## config.mk

```make
export PLATFORM = ihp-sg13g2
export DESIGN_NAME = alu_muldiv_flat
export DESIGN_NICKNAME = d
export VERILOG_FILES = /design/src/rtl/alu_muldiv_if.sv /design/src/rtl/alu_muldiv.sv /design/src/flat_wrapper.sv
export SDC_FILE = /design/constraint.sdc
export NUM_CORES = 1
export LEC_CHECK = 0
export BUFFER_PORTS_ARGS = -buffer_cell sg13g2_buf_2
export CAP_MARGIN = 25
export CORE_MARGIN = 20
export CORE_UTILIZATION = 30
export DETAILED_ROUTE_END_ITERATION = 8
export PLACE_DENSITY = 0.52
export SYNTH_ARGS = -nofsm -noshare
export SYNTH_HDL_FRONTEND = slang
export SYNTH_SLANG_ARGS = --single-unit
```

## constraint.sdc

```tcl
create_clock -name i_clk -period 6.7 [get_ports i_clk]
set_clock_uncertainty 0.15 [all_clocks]
set_input_delay 0.67 -clock i_clk [delete_from_list [all_inputs] [get_ports i_clk]]
set_output_delay 0.67 -clock i_clk [all_outputs]
set_load 0.02 [all_outputs]
```

## src/rtl/alu_muldiv_if.sv

```systemverilog
// Request/response bundle between the EX-stage issue logic and alu_muldiv.
// Latency: none, wires only.
// Backpressure: i_valid/o_ready handshake on requests; o_valid is a one-cycle pulse with no stall.
interface alu_muldiv_if #(
    parameter int DWIDTH = 32,
    parameter int FWIDTH = 5
);
    logic              i_valid;
    logic              o_ready;
    logic [DWIDTH-1:0] i_data_rs;
    logic [DWIDTH-1:0] i_data_rt;
    logic [FWIDTH-1:0] i_funct;
    logic              o_valid;
    logic [DWIDTH-1:0] o_alu_value;
    logic              o_zero;
    logic              o_overflow;

    modport master (
        output i_valid, i_data_rs, i_data_rt, i_funct,
        input  o_ready, o_valid, o_alu_value, o_zero, o_overflow
    );

    modport slave (
        input  i_valid, i_data_rs, i_data_rt, i_funct,
        output o_ready, o_valid, o_alu_value, o_zero, o_overflow
    );
endinterface

```

## src/rtl/alu_muldiv.sv

```systemverilog
// Clocked MIPS ALU; with ALU_MULDIV_EN adds iterative MULT/MULTU/DIV/DIVU into HI/LO plus MFHI/MFLO.
// Latency: single-cycle ops 1 cycle; multiply/divide DWIDTH+1 cycles from accept to result pulse.
// Backpressure: o_ready drops while multiply/divide runs and requests are ignored; without ALU_MULDIV_EN o_ready is tied high.
module alu_muldiv #(
    parameter int DWIDTH = 32,
    parameter int FWIDTH = 5
) (
    input  logic        i_clk,
    input  logic        i_rst,
    alu_muldiv_if.slave a
);
    localparam int MSB = DWIDTH - 1;
    localparam int SHW = $clog2(DWIDTH);

    localparam logic [FWIDTH-1:0] F_ADD  = FWIDTH'(0);
    localparam logic [FWIDTH-1:0] F_SUB  = FWIDTH'(1);
    localparam logic [FWIDTH-1:0] F_AND  = FWIDTH'(2);
    localparam logic [FWIDTH-1:0] F_OR   = FWIDTH'(3);
    localparam logic [FWIDTH-1:0] F_XOR  = FWIDTH'(4);
    localparam logic [FWIDTH-1:0] F_NOR  = FWIDTH'(5);
    localparam logic [FWIDTH-1:0] F_SLT  = FWIDTH'(6);
    localparam logic [FWIDTH-1:0] F_SLTU = FWIDTH'(7);
    localparam logic [FWIDTH-1:0] F_SLL  = FWIDTH'(8);
    localparam logic [FWIDTH-1:0] F_SRL  = FWIDTH'(9);
    localparam logic [FWIDTH-1:0] F_SRA  = FWIDTH'(10);

    logic [DWIDTH-1:0] rs, rt;
    logic [SHW-1:0]    shamt;
    logic [DWIDTH-1:0] add_res, sub_res;
    logic [DWIDTH-1:0] alu_res;
    logic              alu_ovf;
    logic              accept;
    logic              is_multi;
    logic              fix_vld;
    logic [DWIDTH-1:0] fix_lo;

    logic              res_vld;
    logic [DWIDTH-1:0] res_dat;
    logic              res_zero;
    logic              res_ovf;

    assign rs      = a.i_data_rs;
    assign rt      = a.i_data_rt;
    assign shamt   = rs[SHW-1:0];
    assign add_res = rs + rt;
    assign sub_res = rs - rt;
    assign accept  = a.i_valid & a.o_ready;

`ifdef ALU_MULDIV_EN
    localparam int CW = $clog2(DWIDTH + 1);

    localparam logic [FWIDTH-1:0] F_MULT  = FWIDTH'(11);
    localparam logic [FWIDTH-1:0] F_MULTU = FWIDTH'(12);
    localparam logic [FWIDTH-1:0] F_DIV   = FWIDTH'(13);
    localparam logic [FWIDTH-1:0] F_DIVU  = FWIDTH'(14);
    localparam logic [FWIDTH-1:0] F_MFHI  = FWIDTH'(16);
    localparam logic [FWIDTH-1:0] F_MFLO  = FWIDTH'(17);

    typedef enum logic [1:0] {S_IDLE, S_MUL, S_DIV, S_FIX} state_t;

    state_t              state, state_nxt;
    logic [CW-1:0]       cnt;
    logic [DWIDTH-1:0]   hi, lo;
    logic [DWIDTH-1:0]   opb;          // multiplicand or divisor magnitude
    logic [2*DWIDTH-1:0] work;         // {acc, multiplier} or {remainder, dividend/quotient}
    logic                neg_q, neg_r, is_div;
    logic                op_signed, op_div;
    logic [DWIDTH-1:0]   rs_abs, rt_abs;
    logic [DWIDTH-1:0]   mul_add;
    logic [DWIDTH:0]     mul_sum;
    logic [2*DWIDTH-1:0] mul_nxt;
    logic [DWIDTH:0]     div_sh;
    logic [DWIDTH+1:0]   div_trial;
    logic [2*DWIDTH-1:0] div_nxt;
    logic [2*DWIDTH-1:0] mul_full;
    logic [DWIDTH-1:0]   fix_hi;

    assign is_multi  = (a.i_funct == F_MULT) || (a.i_funct == F_MULTU) ||
                       (a.i_funct == F_DIV)  || (a.i_funct == F_DIVU);
    assign op_signed = (a.i_funct == F_MULT) || (a.i_funct == F_DIV);
    assign op_div    = (a.i_funct == F_DIV)  || (a.i_funct == F_DIVU);
    assign rs_abs    = (op_signed && rs[MSB]) ? -rs : rs;
    assign rt_abs    = (op_signed && rt[MSB]) ? -rt : rt;
    assign a.o_ready = (state == S_IDLE);
    assign fix_vld   = (state == S_FIX);
`else
    assign is_multi  = 1'b0;
    assign a.o_ready = 1'b1;
    assign fix_vld   = 1'b0;
    assign fix_lo    = '0;
`endif

    // Single-cycle result and overflow for the current request
    always_comb begin
        alu_res = '0;
        alu_ovf = 1'b0;
        case (a.i_funct)
            F_ADD: begin
                alu_res = add_res;
                alu_ovf = (rs[MSB] == rt[MSB]) && (add_res[MSB] != rs[MSB]);
            end
            F_SUB: begin
                alu_res = sub_res;
                alu_ovf = (rs[MSB] != rt[MSB]) && (sub_res[MSB] != rs[MSB]);
            end
            F_AND:  alu_res = rs & rt;
            F_OR:   alu_res = rs | rt;
            F_XOR:  alu_res = rs ^ rt;
            F_NOR:  alu_res = ~(rs | rt);
            F_SLT:  alu_res = {{(DWIDTH-1){1'b0}}, ($signed(rs) < $signed(rt))};
            F_SLTU: alu_res = {{(DWIDTH-1){1'b0}}, (rs < rt)};
            F_SLL:  alu_res = rt << shamt;
            F_SRL:  alu_res = rt >> shamt;
            F_SRA:  alu_res = $signed(rt) >>> shamt;
`ifdef ALU_MULDIV_EN
            F_MFHI: alu_res = hi;
            F_MFLO: alu_res = lo;
`endif
            default: ;
        endcase
    end

`ifdef ALU_MULDIV_EN
    // State register
    always_ff @(posedge i_clk or posedge i_rst) begin
        if (i_rst) state <= S_IDLE;
        else       state <= state_nxt;
    end

    // Next state: one pass of DWIDTH iterations, then one sign-fix cycle
    always_comb begin
        state_nxt = state;
        case (state)
            S_IDLE:       if (accept && is_multi) state_nxt = op_div ? S_DIV : S_MUL;
            S_MUL, S_DIV: if (cnt == CW'(1)) state_nxt = S_FIX;
            S_FIX:        state_nxt = S_IDLE;
            default:      state_nxt = S_IDLE;
        endcase
    end

    // One shift-add multiply step and one restoring divide step on unsigned magnitudes
    always_comb begin
        mul_add   = work[0] ? opb : '0;
        mul_sum   = {1'b0, work[2*DWIDTH-1:DWIDTH]} + {1'b0, mul_add};
        mul_nxt   = {mul_sum, work[DWIDTH-1:1]};
        div_sh    = work[2*DWIDTH-1:DWIDTH-1];
        // extra top bit keeps the borrow separate from a shifted-in remainder MSB
        div_trial = {1'b0, div_sh} - {2'b00, opb};
        if (div_trial[DWIDTH+1])
            div_nxt = {div_sh[DWIDTH-1:0], work[DWIDTH-2:0], 1'b0};
        else
            div_nxt = {div_trial[DWIDTH-1:0], work[DWIDTH-2:0], 1'b1};
    end

    // Sign correction and divide-by-zero override applied in S_FIX
    always_comb begin
        mul_full = neg_q ? -work : work;
        fix_hi   = mul_full[2*DWIDTH-1:DWIDTH];
        fix_lo   = mul_full[DWIDTH-1:0];
        if (is_div) begin
            fix_hi = neg_r ? -work[2*DWIDTH-1:DWIDTH] : work[2*DWIDTH-1:DWIDTH];
            fix_lo = (opb == '0) ? '1 : (neg_q ? -work[DWIDTH-1:0] : work[DWIDTH-1:0]);
        end
    end

    // Iterative datapath: latch magnitudes on accept, then step once per cycle
    always_ff @(posedge i_clk or posedge i_rst) begin
        if (i_rst) begin
            work   <= '0;
            opb    <= '0;
            cnt    <= '0;
            neg_q  <= 1'b0;
            neg_r  <= 1'b0;
            is_div <= 1'b0;
        end else begin
            case (state)
                S_IDLE: begin
                    if (accept && is_multi) begin
                        cnt    <= CW'(DWIDTH);
                        neg_q  <= op_signed & (rs[MSB] ^ rt[MSB]);
                        neg_r  <= op_signed & rs[MSB];
                        is_div <= op_div;
                        if (op_div) begin
                            work <= {{DWIDTH{1'b0}}, rs_abs};
                            opb  <= rt_abs;
                        end else begin
                            work <= {{DWIDTH{1'b0}}, rt_abs};
                            opb  <= rs_abs;
                        end
                    end
                end
                S_MUL: begin
                    work <= mul_nxt;
                    cnt  <= cnt - CW'(1);
                end
                S_DIV: begin
                    work <= div_nxt;
                    cnt  <= cnt - CW'(1);
                end
                default: ;
            endcase
        end
    end

    // HI/LO update when a multiply/divide completes
    always_ff @(posedge i_clk or posedge i_rst) begin
        if (i_rst) begin
            hi <= '0;
            lo <= '0;
        end else if (fix_vld) begin
            hi <= fix_hi;
            lo <= fix_lo;
        end
    end
`endif

    // Registered result, flags and one-cycle valid pulse
    always_ff @(posedge i_clk or posedge i_rst) begin
        if (i_rst) begin
            res_vld  <= 1'b0;
            res_dat  <= '0;
            res_zero <= 1'b0;
            res_ovf  <= 1'b0;
        end else begin
            res_vld <= 1'b0;
            if (fix_vld) begin
                res_vld  <= 1'b1;
                res_dat  <= fix_lo;
                res_zero <= (fix_lo == '0);
                res_ovf  <= 1'b0;
            end else if (accept && !is_multi) begin
                res_vld  <= 1'b1;
                res_dat  <= alu_res;
                res_zero <= (alu_res == '0);
                res_ovf  <= alu_ovf;
            end
        end
    end

    assign a.o_valid     = res_vld;
    assign a.o_alu_value = res_dat;
    assign a.o_zero      = res_zero;
    assign a.o_overflow  = res_ovf;
endmodule

```

## src/flat_wrapper.sv

```systemverilog
// flat-port wrapper written by rule: the top's interface ports become plain ports
module alu_muldiv_flat 
#(
    parameter int DWIDTH = 32,
    parameter int FWIDTH = 5
)
  (i_clk, i_rst, a_i_valid, a_i_data_rs, a_i_data_rt, a_i_funct, a_o_ready, a_o_valid, a_o_alu_value, a_o_zero, a_o_overflow);
  alu_muldiv_if #(.DWIDTH(DWIDTH), .FWIDTH(FWIDTH)) a_i ();
  input  logic i_clk;
  input  logic i_rst;
  input wire logic [$bits(a_i.i_valid)-1:0] a_i_valid;
  input wire logic [$bits(a_i.i_data_rs)-1:0] a_i_data_rs;
  input wire logic [$bits(a_i.i_data_rt)-1:0] a_i_data_rt;
  input wire logic [$bits(a_i.i_funct)-1:0] a_i_funct;
  output wire logic [$bits(a_i.o_ready)-1:0] a_o_ready;
  output wire logic [$bits(a_i.o_valid)-1:0] a_o_valid;
  output wire logic [$bits(a_i.o_alu_value)-1:0] a_o_alu_value;
  output wire logic [$bits(a_i.o_zero)-1:0] a_o_zero;
  output wire logic [$bits(a_i.o_overflow)-1:0] a_o_overflow;
  assign a_i.i_valid = a_i_valid;
  assign a_i.i_data_rs = a_i_data_rs;
  assign a_i.i_data_rt = a_i_data_rt;
  assign a_i.i_funct = a_i_funct;
  assign a_o_ready = a_i.o_ready;
  assign a_o_valid = a_i.o_valid;
  assign a_o_alu_value = a_i.o_alu_value;
  assign a_o_zero = a_i.o_zero;
  assign a_o_overflow = a_i.o_overflow;
  alu_muldiv #(.DWIDTH(DWIDTH), .FWIDTH(FWIDTH)) u_core (.i_clk(i_clk), .i_rst(i_rst), .a(a_i));
endmodule
```

==> Word-level counts from Yosys, hierarchy flattened <==
Cells that the tools add are included.
{ "op_classes": {"addsub": 2, "reduce_logical": 4, "bitwise": 4, "eq_ne": 14, "shift": 3, "n_mux": 3, "magnitude_cmp": 2} }
{ "op_table": {"columns": ["cell", "count"], "rows": [
  ["$pmux 32 s11", 1],
  ["$lt 32x32->1", 2],
  ["$add 32x32->32", 1],
  ["$and 32x32->32", 1],
  ["$logic_not 32->1", 1],
  ["$not 32->32", 1],
  ["$or 32x32->32", 1],
  ["$shl 32x5->32", 1],
  ["$shr 32x5->32", 1],
  ["$sshr 32x5->32", 1],
  ["$sub 32x32->32", 1],
  ["$xor 32x32->32", 1],
  ["$eq 5x3->1 const B", 4],
  ["$eq 5x4->1 const B", 3],
  ["$eq 5x2->1 const B", 2],
  ["$eq 5x1->1 const B", 1],
  ["$logic_not 5->1", 1],
  ["$ne 1x1->1", 3],
  ["$logic_and 1x1->1", 2],
  ["$pmux 1 s2", 1],
  ["$eq 1x1->1", 1],
  ["$mux 1", 1]
]} }
{ "totals": {"elab_cells": 36, "regBits": 35, "out_inout_bits": 36, "inputBits": 72} }

==> Depth between registers and ports, before layout <==
Gate-level depths: netlist (run 1).
{ "depth": {"ltp_word": 4, "mapped_depth": 21, "ltp_nobuf": 16} }

==> Worst setup path before layout (run 1) <==
No wires, ideal clock.
{ "synth_path": {"path_type": "input to register", "start": "input a_i_data_rs[0]", "end": "register u_core.res_zero (netlist: u_core.a.o_zero)", "t_arrival_ns": 3.294, "path_buffers": 4, "cell_stages": 18, "setup_slack_ns": 3.127, "path_cell_list": "buf_4 buf_2 buf_2 buf_2 mux2_1 mux4_1 a221oi_1 a221oi_1 a21oi_1 nor2b_1 and4_1 and4_1 nand4_1 nor4_2 nand4_1 or4_1 or4_1 o21ai_1"} }
{ "synth_via": {"elab_chain_cells": 4, "elab_cells_between_ends": 13, "classes_between": "add/sub: 2; order compare: 2; shift: 3; mux: 1; bitwise: 4; reduce/logical: 1"} }
{ "synth_lines": {"columns": ["element", "line", "text"], "rows": [
  ["start: declaration", "flat_wrapper.sv:12", "input wire logic [$bits(a_i.i_data_rs)-1:0] a_i_data_rs;"],
  ["parallel branches: the longest is 2 deep, another holds $sub 32x32->32", null, null],
  ["$pmux 32 s11 (*)", "alu_muldiv.sv:97", "case (a.i_funct)"],
  ["$logic_not 32->1 (*)", "alu_muldiv.sv:234", "res_zero <= (alu_res == '0);"],
  ["end signal: assignment", "alu_muldiv.sv:229", "res_zero <= (fix_lo == '0);"],
  ["end signal: assignment", "alu_muldiv.sv:234", null],
  ["end: declaration", "alu_muldiv.sv:39", "logic res_zero;"]
]} }
Every way passes the cells marked *.
A chain may end at the register's enable or synchronous reset.

==> Final worst setup path (run 1) <==
Ends and elaborated chain as after synthesis.

==> reports/results.env, run 1 <==
CRITICAL_PATH_PEAK_FANOUT=8
DIE_X_UM=292
OVERFLOW=0
LARGEST_NET_DEGREE_AT_THE_START_OF_GLOBAL_ROUTING=9
FINALPOWER_uW=1010
FLOORPLAN.DIE_AREA_UM2=85500
RSZ0062_AT_GRT='false'
ANTENNA_VIOLATIONS_BEFORE_REPAIR=0
FINAL_NET_COUNT=1843
CORE_UM2=62900
MAPPEDNETLISTAREA_UM2=19100
PRE_ANTENNA_DRT_ITERS=7
CP.ARRIVAL_PS=4550
PLACEMENT.SETUP.WORST_SLACK_PS=1860
HOLD_VIOLATIONS=0
IO_BUFFER_COUNT=106
PATH_BUF_INV=6
CTS_RESIZED=0
SYN_AVG_CELL_AREA_UM2=11.2
STARTPOINT_TYPE='input pin'
NETLIST-CELL-TYPE-COUNT=37
CHIP_HEIGHT_UM=292
ROWS=66
CTS.HOLD.BUFFERS_ADDED=0
CRIT_PATH_START='a_i_data_rs[0]'
SYNTH_NETS=1780
SETUP_TOTAL_NEGATIVE_SLACK_PS=0
WORSTSETUPPATHTYPE='input pin to register'
PERIOD_NEEDED_PS=4670
RUN_STATUS='completed'
IR_WORST_VDD_uV=1510
CTS_BUFFER_DEPTH=2
SYNTH.TOP_CELLS.BY_AREA='mux2_1 9.8%, dfrbpq_1 9.0%, o21ai_1 8.1%'
CPMOSTUSEDCELL='buf_1'
WORSTPATHREQUIRED_PS=6590
CRIT_PATH_MAX_INCR_DELAY_PS=300
AREAGROWTHSYNTHTOFINISH_PCT=3.26
PLACE_HPWL_UM=54200
MAX_CAP_VIOL_COUNT=0
CLKLATENCYLATEPIN_PS=170
CTS-HTREE-LEVELS=3
FINALWEIGHTEDCONGESTION=0.577
DIODE_COUNT=0
SLOWEST_STAGE='mux4_1'
NUMBER_OF_DRC_MARKERS_IN_ITERATION_0=1155
POST-CTS-SETUP-BUFFER-COUNT=0
FANOUT_VIOLATIONS=0
FINAL-SETUP-VIOL-COUNT=0
POSTROUTEANTENNANETS=0
CTS_SINKS=35
DOMINANTREGCELLSYNTH='dfrbpq_1'
AVGVIACOUNTPERCELL=7.39
POST-ROUTE-PERIOD-UTIL_PCT=69.6
DRT-TOTAL-WL_UM=64500
IO_PINS=108
CRITPATHTOPFAMILY='simple AND/OR/NAND/NOR gates'
TOTAL_LEAKAGE_POWER_uW=2.73
FIRST_GLOBAL_VIAS=12600
TRITONCTS='built'
DETAILROUTE.VIA_COUNT=13100
PATH_CLK_SLEW_PS=30
POWER_DENSITY_nW_PER_UM2=51.2
CRITPATHCAPTURETYPE='register'
TIMING.REG2REG.SETUP_SLACK_PS=6050
YOSYS.AREA.TOP_TYPE='mux2_1'
R2R-END='u_core.a.o_alu_value[2]'
WORST_SLACK_PS=2030
GLOBAL_ROUTE_WIRE_LENGTH_BEFORE_REPAIR_UM=94000
NUMCTSBUFFERS=9
CP_NUM_CELLS=22
FMAX_GHz=0.214
GRT_USAGE_PCT=9.61
START_UTIL_PCT=30.4
DRIVE_GT1_SHARE_PCT=6.99
WL_PER_CELL_UM=36.4
REG2REGPATHDEPTH=2
WORST_HOLD_PATH_TYPE='register to register'
DRC=0
ROOT_BUFFER='buf_8'
CRITPATHCAPTURE='u_core.a.o_zero'
WORSTMARGINPINSLEW_PS=933
SLEW_HEADROOM_PCT=62.8
SYNTH-SEQ-CELLS=35
WORSTPATHCELLLIST='buf_2 > buf_1 > buf_1 > buf_1 > buf_1 > buf_1 > mux4_1 > mux2_1 > nor2_1 > a21oi_1 > nand2_1 > nand2_1 > a221oi_1 > and2_1 > and4_1 > and4_1 > nand4_1 > nor4_2 > nand4_1 > or4_1 > or4_1 > o21ai_1'
R2R_STARTPOINT='u_core.a.o_alu_value[2]'
SHARE_OF_SYNTHESIZED_AREA_OCCUPIED_BY_FLIP_FLOPS_AND_LATCHES_PCT=8.97
NUMBER_OF_INSTANCES_IN_THE_SYNTHESIZED_NETLIST=1708
N_TAP_CELL=0
FINAL_MAX_SLEW_VIOL_COUNT=0
SYNTH_TOP_CELL_AREA_SHARE_PCT=9.78
SYNTH-WARNING-COUNT=1
## layer usage
layer	routed length [um]	GRT usage [%]
Metal3	29900	15.9
Metal2	29900	22.9
Metal4	4710	0.308
Metal5	36	0
## flip-flops by register name, summed over array words and instances, names as in the netlist
name / flops
u_core.a.o_alu_value: 32
u_core.a.o_overflow: 1
u_core.a.o_valid: 1
u_core.a.o_zero: 1
## worst reg2reg max path: cells and delay by family, from the launching register on
family	cells	stage delay, ps
flip-flops	1	190
AND/OR/NAND/NOR	1	50
AO/OA/AOI/OAI	1	120
## stage by stage
stage	instances	instance area [um^2]	util, %	hold slack (ps)
2_1_floorplan	1708	19100	-	177
3_3_place_gp	1760	19500	31.0	136
3_5_place_dp	1760	19500	31.0	137
4_1_cts	1774	19700	31.4	146
5_1_grt	1774	19700	31.4	163
6_report	1774	19700	31.4	145
## logic make-up (layout without fill, tap and decap cells)
| kind of cell | after synthesis | after routing | share of synthesized area, % |
|---|---|---|---|
| compound gates | 487 | 487 | 26.1 |
| xor+xnor | 57 | 57 | 4.33 |
| buf+inv | 296 | 362 | 11.7 |
| flops | 35 | 35 | 8.97 |
| mux | 142 | 142 | 17.6 |
| other cells | 1 | 1 | 0.0380 |
| simple gates | 690 | 690 | 31.2 |
## where the power goes
part	total (uW)	internal, uW	switching (uW)
registers	318	309	8.96
logic	526	210	316
clock network	166	101	62.8
## cell usage in the layout (no fill, tap or decap)
cell type  count
inv_1         57
tiehi          1
nor3_2         1
xor2_1        28
a22oi_1       63
a221oi_1      58
nand2_1      162
inv_2          1
nand2b_2       1
mux4_1        39
and4_1         9
nor3_1        47
nand3b_1      10
mux2_1       103
a21oi_2        2
and2_1        42
nand3_1       51
xnor2_1       29
nor4_1        14
or4_1          8
or2_1         29
a21oi_1      155
nor2_2         1
buf_1        189
a21o_1        38
buf_8          9
and3_1        13
nor4_2         3
dfrbpq_1      35
buf_2        106
o21ai_1      171
nor2b_1       37
or3_1         10
nor2_1       182
nand4_1       25
nand2b_1      45
## Yosys cell counts (2+ instances only)
| master | count |
|---|---|
| buf_8 | 2 |
| nand4_1 | 25 |
| a221oi_1 | 58 |
| a21o_1 | 38 |
| nor2b_1 | 37 |
| inv_1 | 52 |
| buf_4 | 13 |
| nand3b_1 | 10 |
| and3_1 | 13 |
| xnor2_1 | 29 |
| nor4_2 | 3 |
| nand2_1 | 162 |
| nor3_1 | 47 |
| buf_2 | 33 |
| or4_1 | 8 |
| and2_1 | 42 |
| o21ai_1 | 171 |
| nor2_1 | 182 |
| a21oi_1 | 155 |
| xor2_1 | 28 |
| nor4_1 | 14 |
| or2_1 | 29 |
| nand2b_1 | 45 |
| buf_1 | 195 |
| nand3_1 | 51 |
| or3_1 | 10 |
| a22oi_1 | 63 |
| dfrbpq_1 | 35 |
| mux2_1 | 103 |
| and4_1 | 9 |
| mux4_1 | 39 |
| a21oi_2 | 2 |
## how the worst min path moves through the flow
stage,slack (ps),from,to,cells past startpoint
2_1_floorplan,180,u_core.a.o_zero,u_core.a.o_zero,2
3_3_place_gp,140,u_core.a.o_alu_value[19],u_core.a.o_alu_value[19],2
3_5_place_dp,140,u_core.a.o_alu_value[21],u_core.a.o_alu_value[21],2
4_1_cts,150,u_core.a.o_alu_value[21],u_core.a.o_alu_value[21],2
5_1_grt,160,u_core.a.o_alu_value[11],u_core.a.o_alu_value[11],2
6_report,150,u_core.a.o_alu_value[24],u_core.a.o_alu_value[24],2
## cell type report
class / count / area [um^2]
Clock buffer: 9 / 212
Clock inverter: 5 / 27.2
Fill cell: 4480 / 43100
Inverter: 53 / 290
Multi-Input combinational cell: 1376 / 15200
Sequential cell: 35 / 1710
Tie cell: 1 / 7.26
Timing Repair Buffer: 295 / 2330
Note: power is estimated with default switching activity, not from simulation.
==> run 2, diff against run 1 <==
--- a/config.mk
+++ b/config.mk
@@ -5,12 +5,13 @@
 export SDC_FILE = /design/constraint.sdc
 export NUM_CORES = 1
 export LEC_CHECK = 0
+export ABC_AREA = 1
 export BUFFER_PORTS_ARGS = -buffer_cell sg13g2_buf_2
 export CAP_MARGIN = 25
 export CORE_MARGIN = 20
 export CORE_UTILIZATION = 30
 export DETAILED_ROUTE_END_ITERATION = 8
-export PLACE_DENSITY = 0.52
+export PLACE_DENSITY = 0.54
 export SYNTH_ARGS = -nofsm -noshare
 export SYNTH_HDL_FRONTEND = slang
 export SYNTH_SLANG_ARGS = --single-unit
==> constraint.sdc (replaced) <==
create_clock -name i_clk -period 3.75 [get_ports i_clk]
set_clock_uncertainty 0.15 [all_clocks]
set_input_delay 0.375 -clock i_clk [delete_from_list [all_inputs] [get_ports i_clk]]
set_output_delay 0.375 -clock i_clk [all_outputs]
set_load 0.02 [all_outputs]
==> run 2 against run 1 <==
Against the previous run:
- critical path type unchanged
- clock-buffer cell count unchanged
- cell count up 10%
- largest cell class unchanged
- wire length down 14%
- sequential cell count unchanged
- sequential share of layout area up 0.57 points
==> reports/results.env, run 2 <==
PATH_CLK_SLEW_PS=30  # about the same
FINAL_MAX_SLEW_VIOL_COUNT=0  # unchanged
FIRST_GLOBAL_VIAS=11500  # was 12600
NETLIST_TOP_CELLS_COUNT='342 x nand2_1, 185 x inv_1, 170 x a21oi_1'  # was 195 x buf_1, 182 x nor2_1, 171 x o21ai_1
TRITONCTS='built'  # unchanged
WL_PER_CELL_UM=28.2  # was 36.4 um
HOLD_PATH_END='u_core.a.o_alu_value[15]'  # was u_core.a.o_alu_value[24]
WORSTPATHREQUIRED_PS=3660  # was 6590 ps
HOLD_PATH.STARTPOINT='u_core.a.o_alu_value[15]'  # was u_core.a.o_alu_value[24]
SYNTH-SEQ-CELLS=35  # unchanged
CTS_SINKS=35  # unchanged
N_TAP_CELL=0  # unchanged
DOMINANTREGCELLSYNTH='dfrbpq_1'  # unchanged
DRT-TOTAL-WL_UM=55200  # was 64500 um
OVERFLOW=0  # unchanged
ROOT_BUFFER='buf_8'  # unchanged
DRC=0  # unchanged
SYNTH.TOP_CELLS.BY_AREA='nand2_1 16%, dfrbpq_1 11%, a21oi_1 10%'  # was mux2_1 9.8%, dfrbpq_1 9.0%, o21ai_1 8.1%
CRIT_PATH_MAX_INCR_DELAY_PS=200  # was 300 ps
FMAX_GHz=0.280
LARGEST_NET_DEGREE_AT_THE_START_OF_GLOBAL_ROUTING=9  # unchanged
CP.ARRIVAL_PS=3470  # was 4550 ps
SLEW_HEADROOM_PCT=79.0  # was 62.8%
IR_WORST_VDD_uV=3710  # was 1510 uV
LARGEST_REGISTER_FF_COUNT=32  # unchanged
FLOORPLAN.DIE_AREA_UM2=71100  # was 85500 um^2
SYNTH_TOP_CELL_AREA_SHARE_PCT=16.1  # was 9.78%
FINAL_AREA_UM2=18500  # was 19700 um^2
ROWS=59  # was 66
PLACED_CELLS_INCL_TAPS=1905  # was 1760
FANOUT_VIOLATIONS=0  # unchanged
TIMING.REG2REG.SETUP_SLACK_PS=3180  # was 6050 ps
DRIVE_GT1_SHARE_PCT=15.6  # was 6.99%
CHIP_HEIGHT_UM=267  # was 292 um
PLACED_CELL_AREA_UM2=17800  # was 19500 um^2
PERIOD_NEEDED_PS=3570
SLOWEST_STAGE='o21ai_1'  # was mux4_1
ANTENNA_VIOLATIONS_BEFORE_REPAIR=0  # unchanged
FINALPOWER_uW=1620  # was 1010 uW
FINAL_NET_COUNT=2022  # was 1843
R2R-END='u_core.a.o_zero'  # was u_core.a.o_alu_value[2]
NUMBER_OF_INSTANCES_IN_THE_SYNTHESIZED_NETLIST=1617  # was 1708
MOSTFREQUENTLAYOUTCELL='nand2_1'  # was buf_1
DETAILROUTE.VIA_COUNT=12200  # was 13100
MOSTFREQUENTLAYOUTCELLS='333 x nand2_1, 255 x buf_1, 189 x inv_1'  # was 189 x buf_1, 182 x nor2_1, 171 x o21ai_1
IO_BUFFER_COUNT=106  # unchanged
POST-SYNTH-TOP-COUNT-CELL='nand2_1'  # was buf_1
REG2REGPATHDEPTH=2  # unchanged
GLOBAL_ROUTE_WIRE_LENGTH_BEFORE_REPAIR_UM=81000  # was 94000 um
WORST_HOLD_PATH_TYPE='register to register'  # unchanged
CTS_BUFFER_DEPTH=2  # unchanged
FINAL_CORE_UTILIZATION_PCT=36.7  # was 31.4%
MAPPEDNETLISTAREA_UM2=15400  # was 19100 um^2
PLACE_HPWL_UM=47900  # was 54200 um
POSTROUTEANTENNANETS=0  # unchanged
WORSTSETUPPATHTYPE='input pin to register'  # unchanged
WORSTMARGINPINSLEW_PS=526  # was 933 ps
SYN_AVG_CELL_AREA_UM2=9.53  # was 11.2 um^2
START_UTIL_PCT=30.6  # was 30.4%
NUMBER_OF_INSTANCES_ON_THE_WORST_HOLD_PATH=2  # unchanged
HOLD_VIOLATIONS=0  # unchanged
R2R_STARTPOINT='u_core.a.o_zero'  # was u_core.a.o_alu_value[2]
MAX_CAP_VIOL_COUNT=0  # unchanged
CRITICAL_PATH_PEAK_FANOUT=8  # unchanged
PRE_ANTENNA_DRT_ITERS=4  # was 7
FINALWEIGHTEDCONGESTION=0.590  # was 0.577
SYNTH_NETS=1689  # was 1780
POWER_DENSITY_nW_PER_UM2=87.5  # was 51.2 nW/um^2
AREAGROWTHSYNTHTOFINISH_PCT=20.3  # was 3.26%
CRITPATHCAPTURETYPE='register'  # unchanged
IO_PINS=108  # unchanged
NUMBER_OF_DRC_MARKERS_IN_ITERATION_0=776  # was 1155
TOTAL_LEAKAGE_POWER_uW=2.03  # was 2.73 uW
SYNTH-WARNING-COUNT=1  # unchanged
FINAL-SETUP-VIOL-COUNT=0  # unchanged
DIODE_COUNT=0  # unchanged
NUMCTSBUFFERS=9  # unchanged
GRT_USAGE_PCT=9.81  # was 9.61%
YOSYS.AREA.TOP_TYPE='nand2_1'  # was mux2_1
NETLIST-CELL-TYPE-COUNT=36  # was 37
DIE_X_UM=267  # was 292 um
CTS-HTREE-LEVELS=3  # unchanged
POST-ROUTE-PERIOD-UTIL_PCT=95.1
STARTPOINT_TYPE='input pin'  # unchanged
CLKLATENCYLATEPIN_PS=170  # about the same
LAYOUTNONFILLERINSTCOUNT=1953  # was 1774
CORE_UM2=50400  # was 62900 um^2
SHARE_OF_SYNTHESIZED_AREA_OCCUPIED_BY_FLIP_FLOPS_AND_LATCHES_PCT=11.1  # was 8.97%
AVGVIACOUNTPERCELL=6.23  # was 7.39
RUN_STATUS='completed'  # unchanged
RSZ0062_AT_GRT='true'  # was false
==> run 2: layout make-up <==
| class | count | area (um^2) |
|---|---|---|
| Clock buffer | 9 | 212 |
| Sequential cell | 35 | 1710 |
| Clock inverter | 5 | 27.2 |
| Multi-Input combinational cell | 1295 | 11800 |
| Inverter | 191 | 1090 |
| Fill cell | 3637 | 31900 |
| Tie cell | 1 | 7.26 |
| Timing Repair Buffer | 417 | 3660 |
==> run 2: report_power, final <==
part           switching, uW  internal [uW]
logic                    475            289
clock network            105            180
registers               13.0            555
total                    594           1020
==> run 2: timing repair <==
item | CTS | global route
pin swaps | 0 | 25
endpoints found under the setup margin | 1 | 6
setup buffers | 0 | 34
hold buffers | 0 | 0
resized for setup | 1 | 37
endpoints found under the hold margin | 0 | 0
==> run 2: worst max-delay path by stage <==
| stage | startpoint | cells past startpoint | end | slack (ps) |
|---|---|---|---|---|
| finish | a_i_data_rs[0] | 35 | u_core.a.o_zero | 180 |
| global route | a_i_data_rs[0] | 53 | u_core.a.o_zero | -50 |
| CTS | a_i_data_rs[1] | 38 | u_core.a.o_zero | 60 |
| detailed placement | a_i_data_rs[1] | 38 | u_core.a.o_zero | -190 |
| global placement | a_i_data_rs[0] | 35 | u_core.a.o_zero | -130 |
| floorplan | a_i_data_rs[0] | 38 | u_core.a.o_zero | 530 |
==> run 2: through the flow <==
stage	setup WS, ps	setup TNS [ps]	hold WS [ps]
floorplan	533	0	184
global placement	-127	-127	137
detailed placement	-195	-292	136
CTS	63.5	0	147
global route	-50.7	-112	162
finish	183	0	143
==> run 2: worst max-delay path: cells and delay by family <==
kind | cells | cell delay, ps
and+or+nand+nor | 24 | 1850
buffers and inverters | 6 | 450
AOI/OAI and AO/OA | 5 | 790
==> run 2: cell families (layout without fill, tap and decap cells) <==
logic type / count (synthesis) / after routing / synth area share, %
other cells: 1 / 1 / 0.0471
compound gates: 390 / 390 / 24.5
buf+inv: 286 / 622 / 12.7
mux: 32 / 32 / 3.77
flops: 35 / 35 / 11.1
simple gates: 859 / 859 / 46.6
xor+xnor: 14 / 14 / 1.32
==> run 2: routing by layer <==
| layer | vias to the layer above | track usage (%) | wire [um] |
|---|---|---|---|
| Metal4 | 6 | 0.939 | 4890 |
| Metal2 | 5561 | 22.0 | 23700 |
| Metal5 | - | 0.0287 | 67 |
| Metal1 | 5985 | - | - |
| Metal3 | 606 | 16.8 | 26500 |
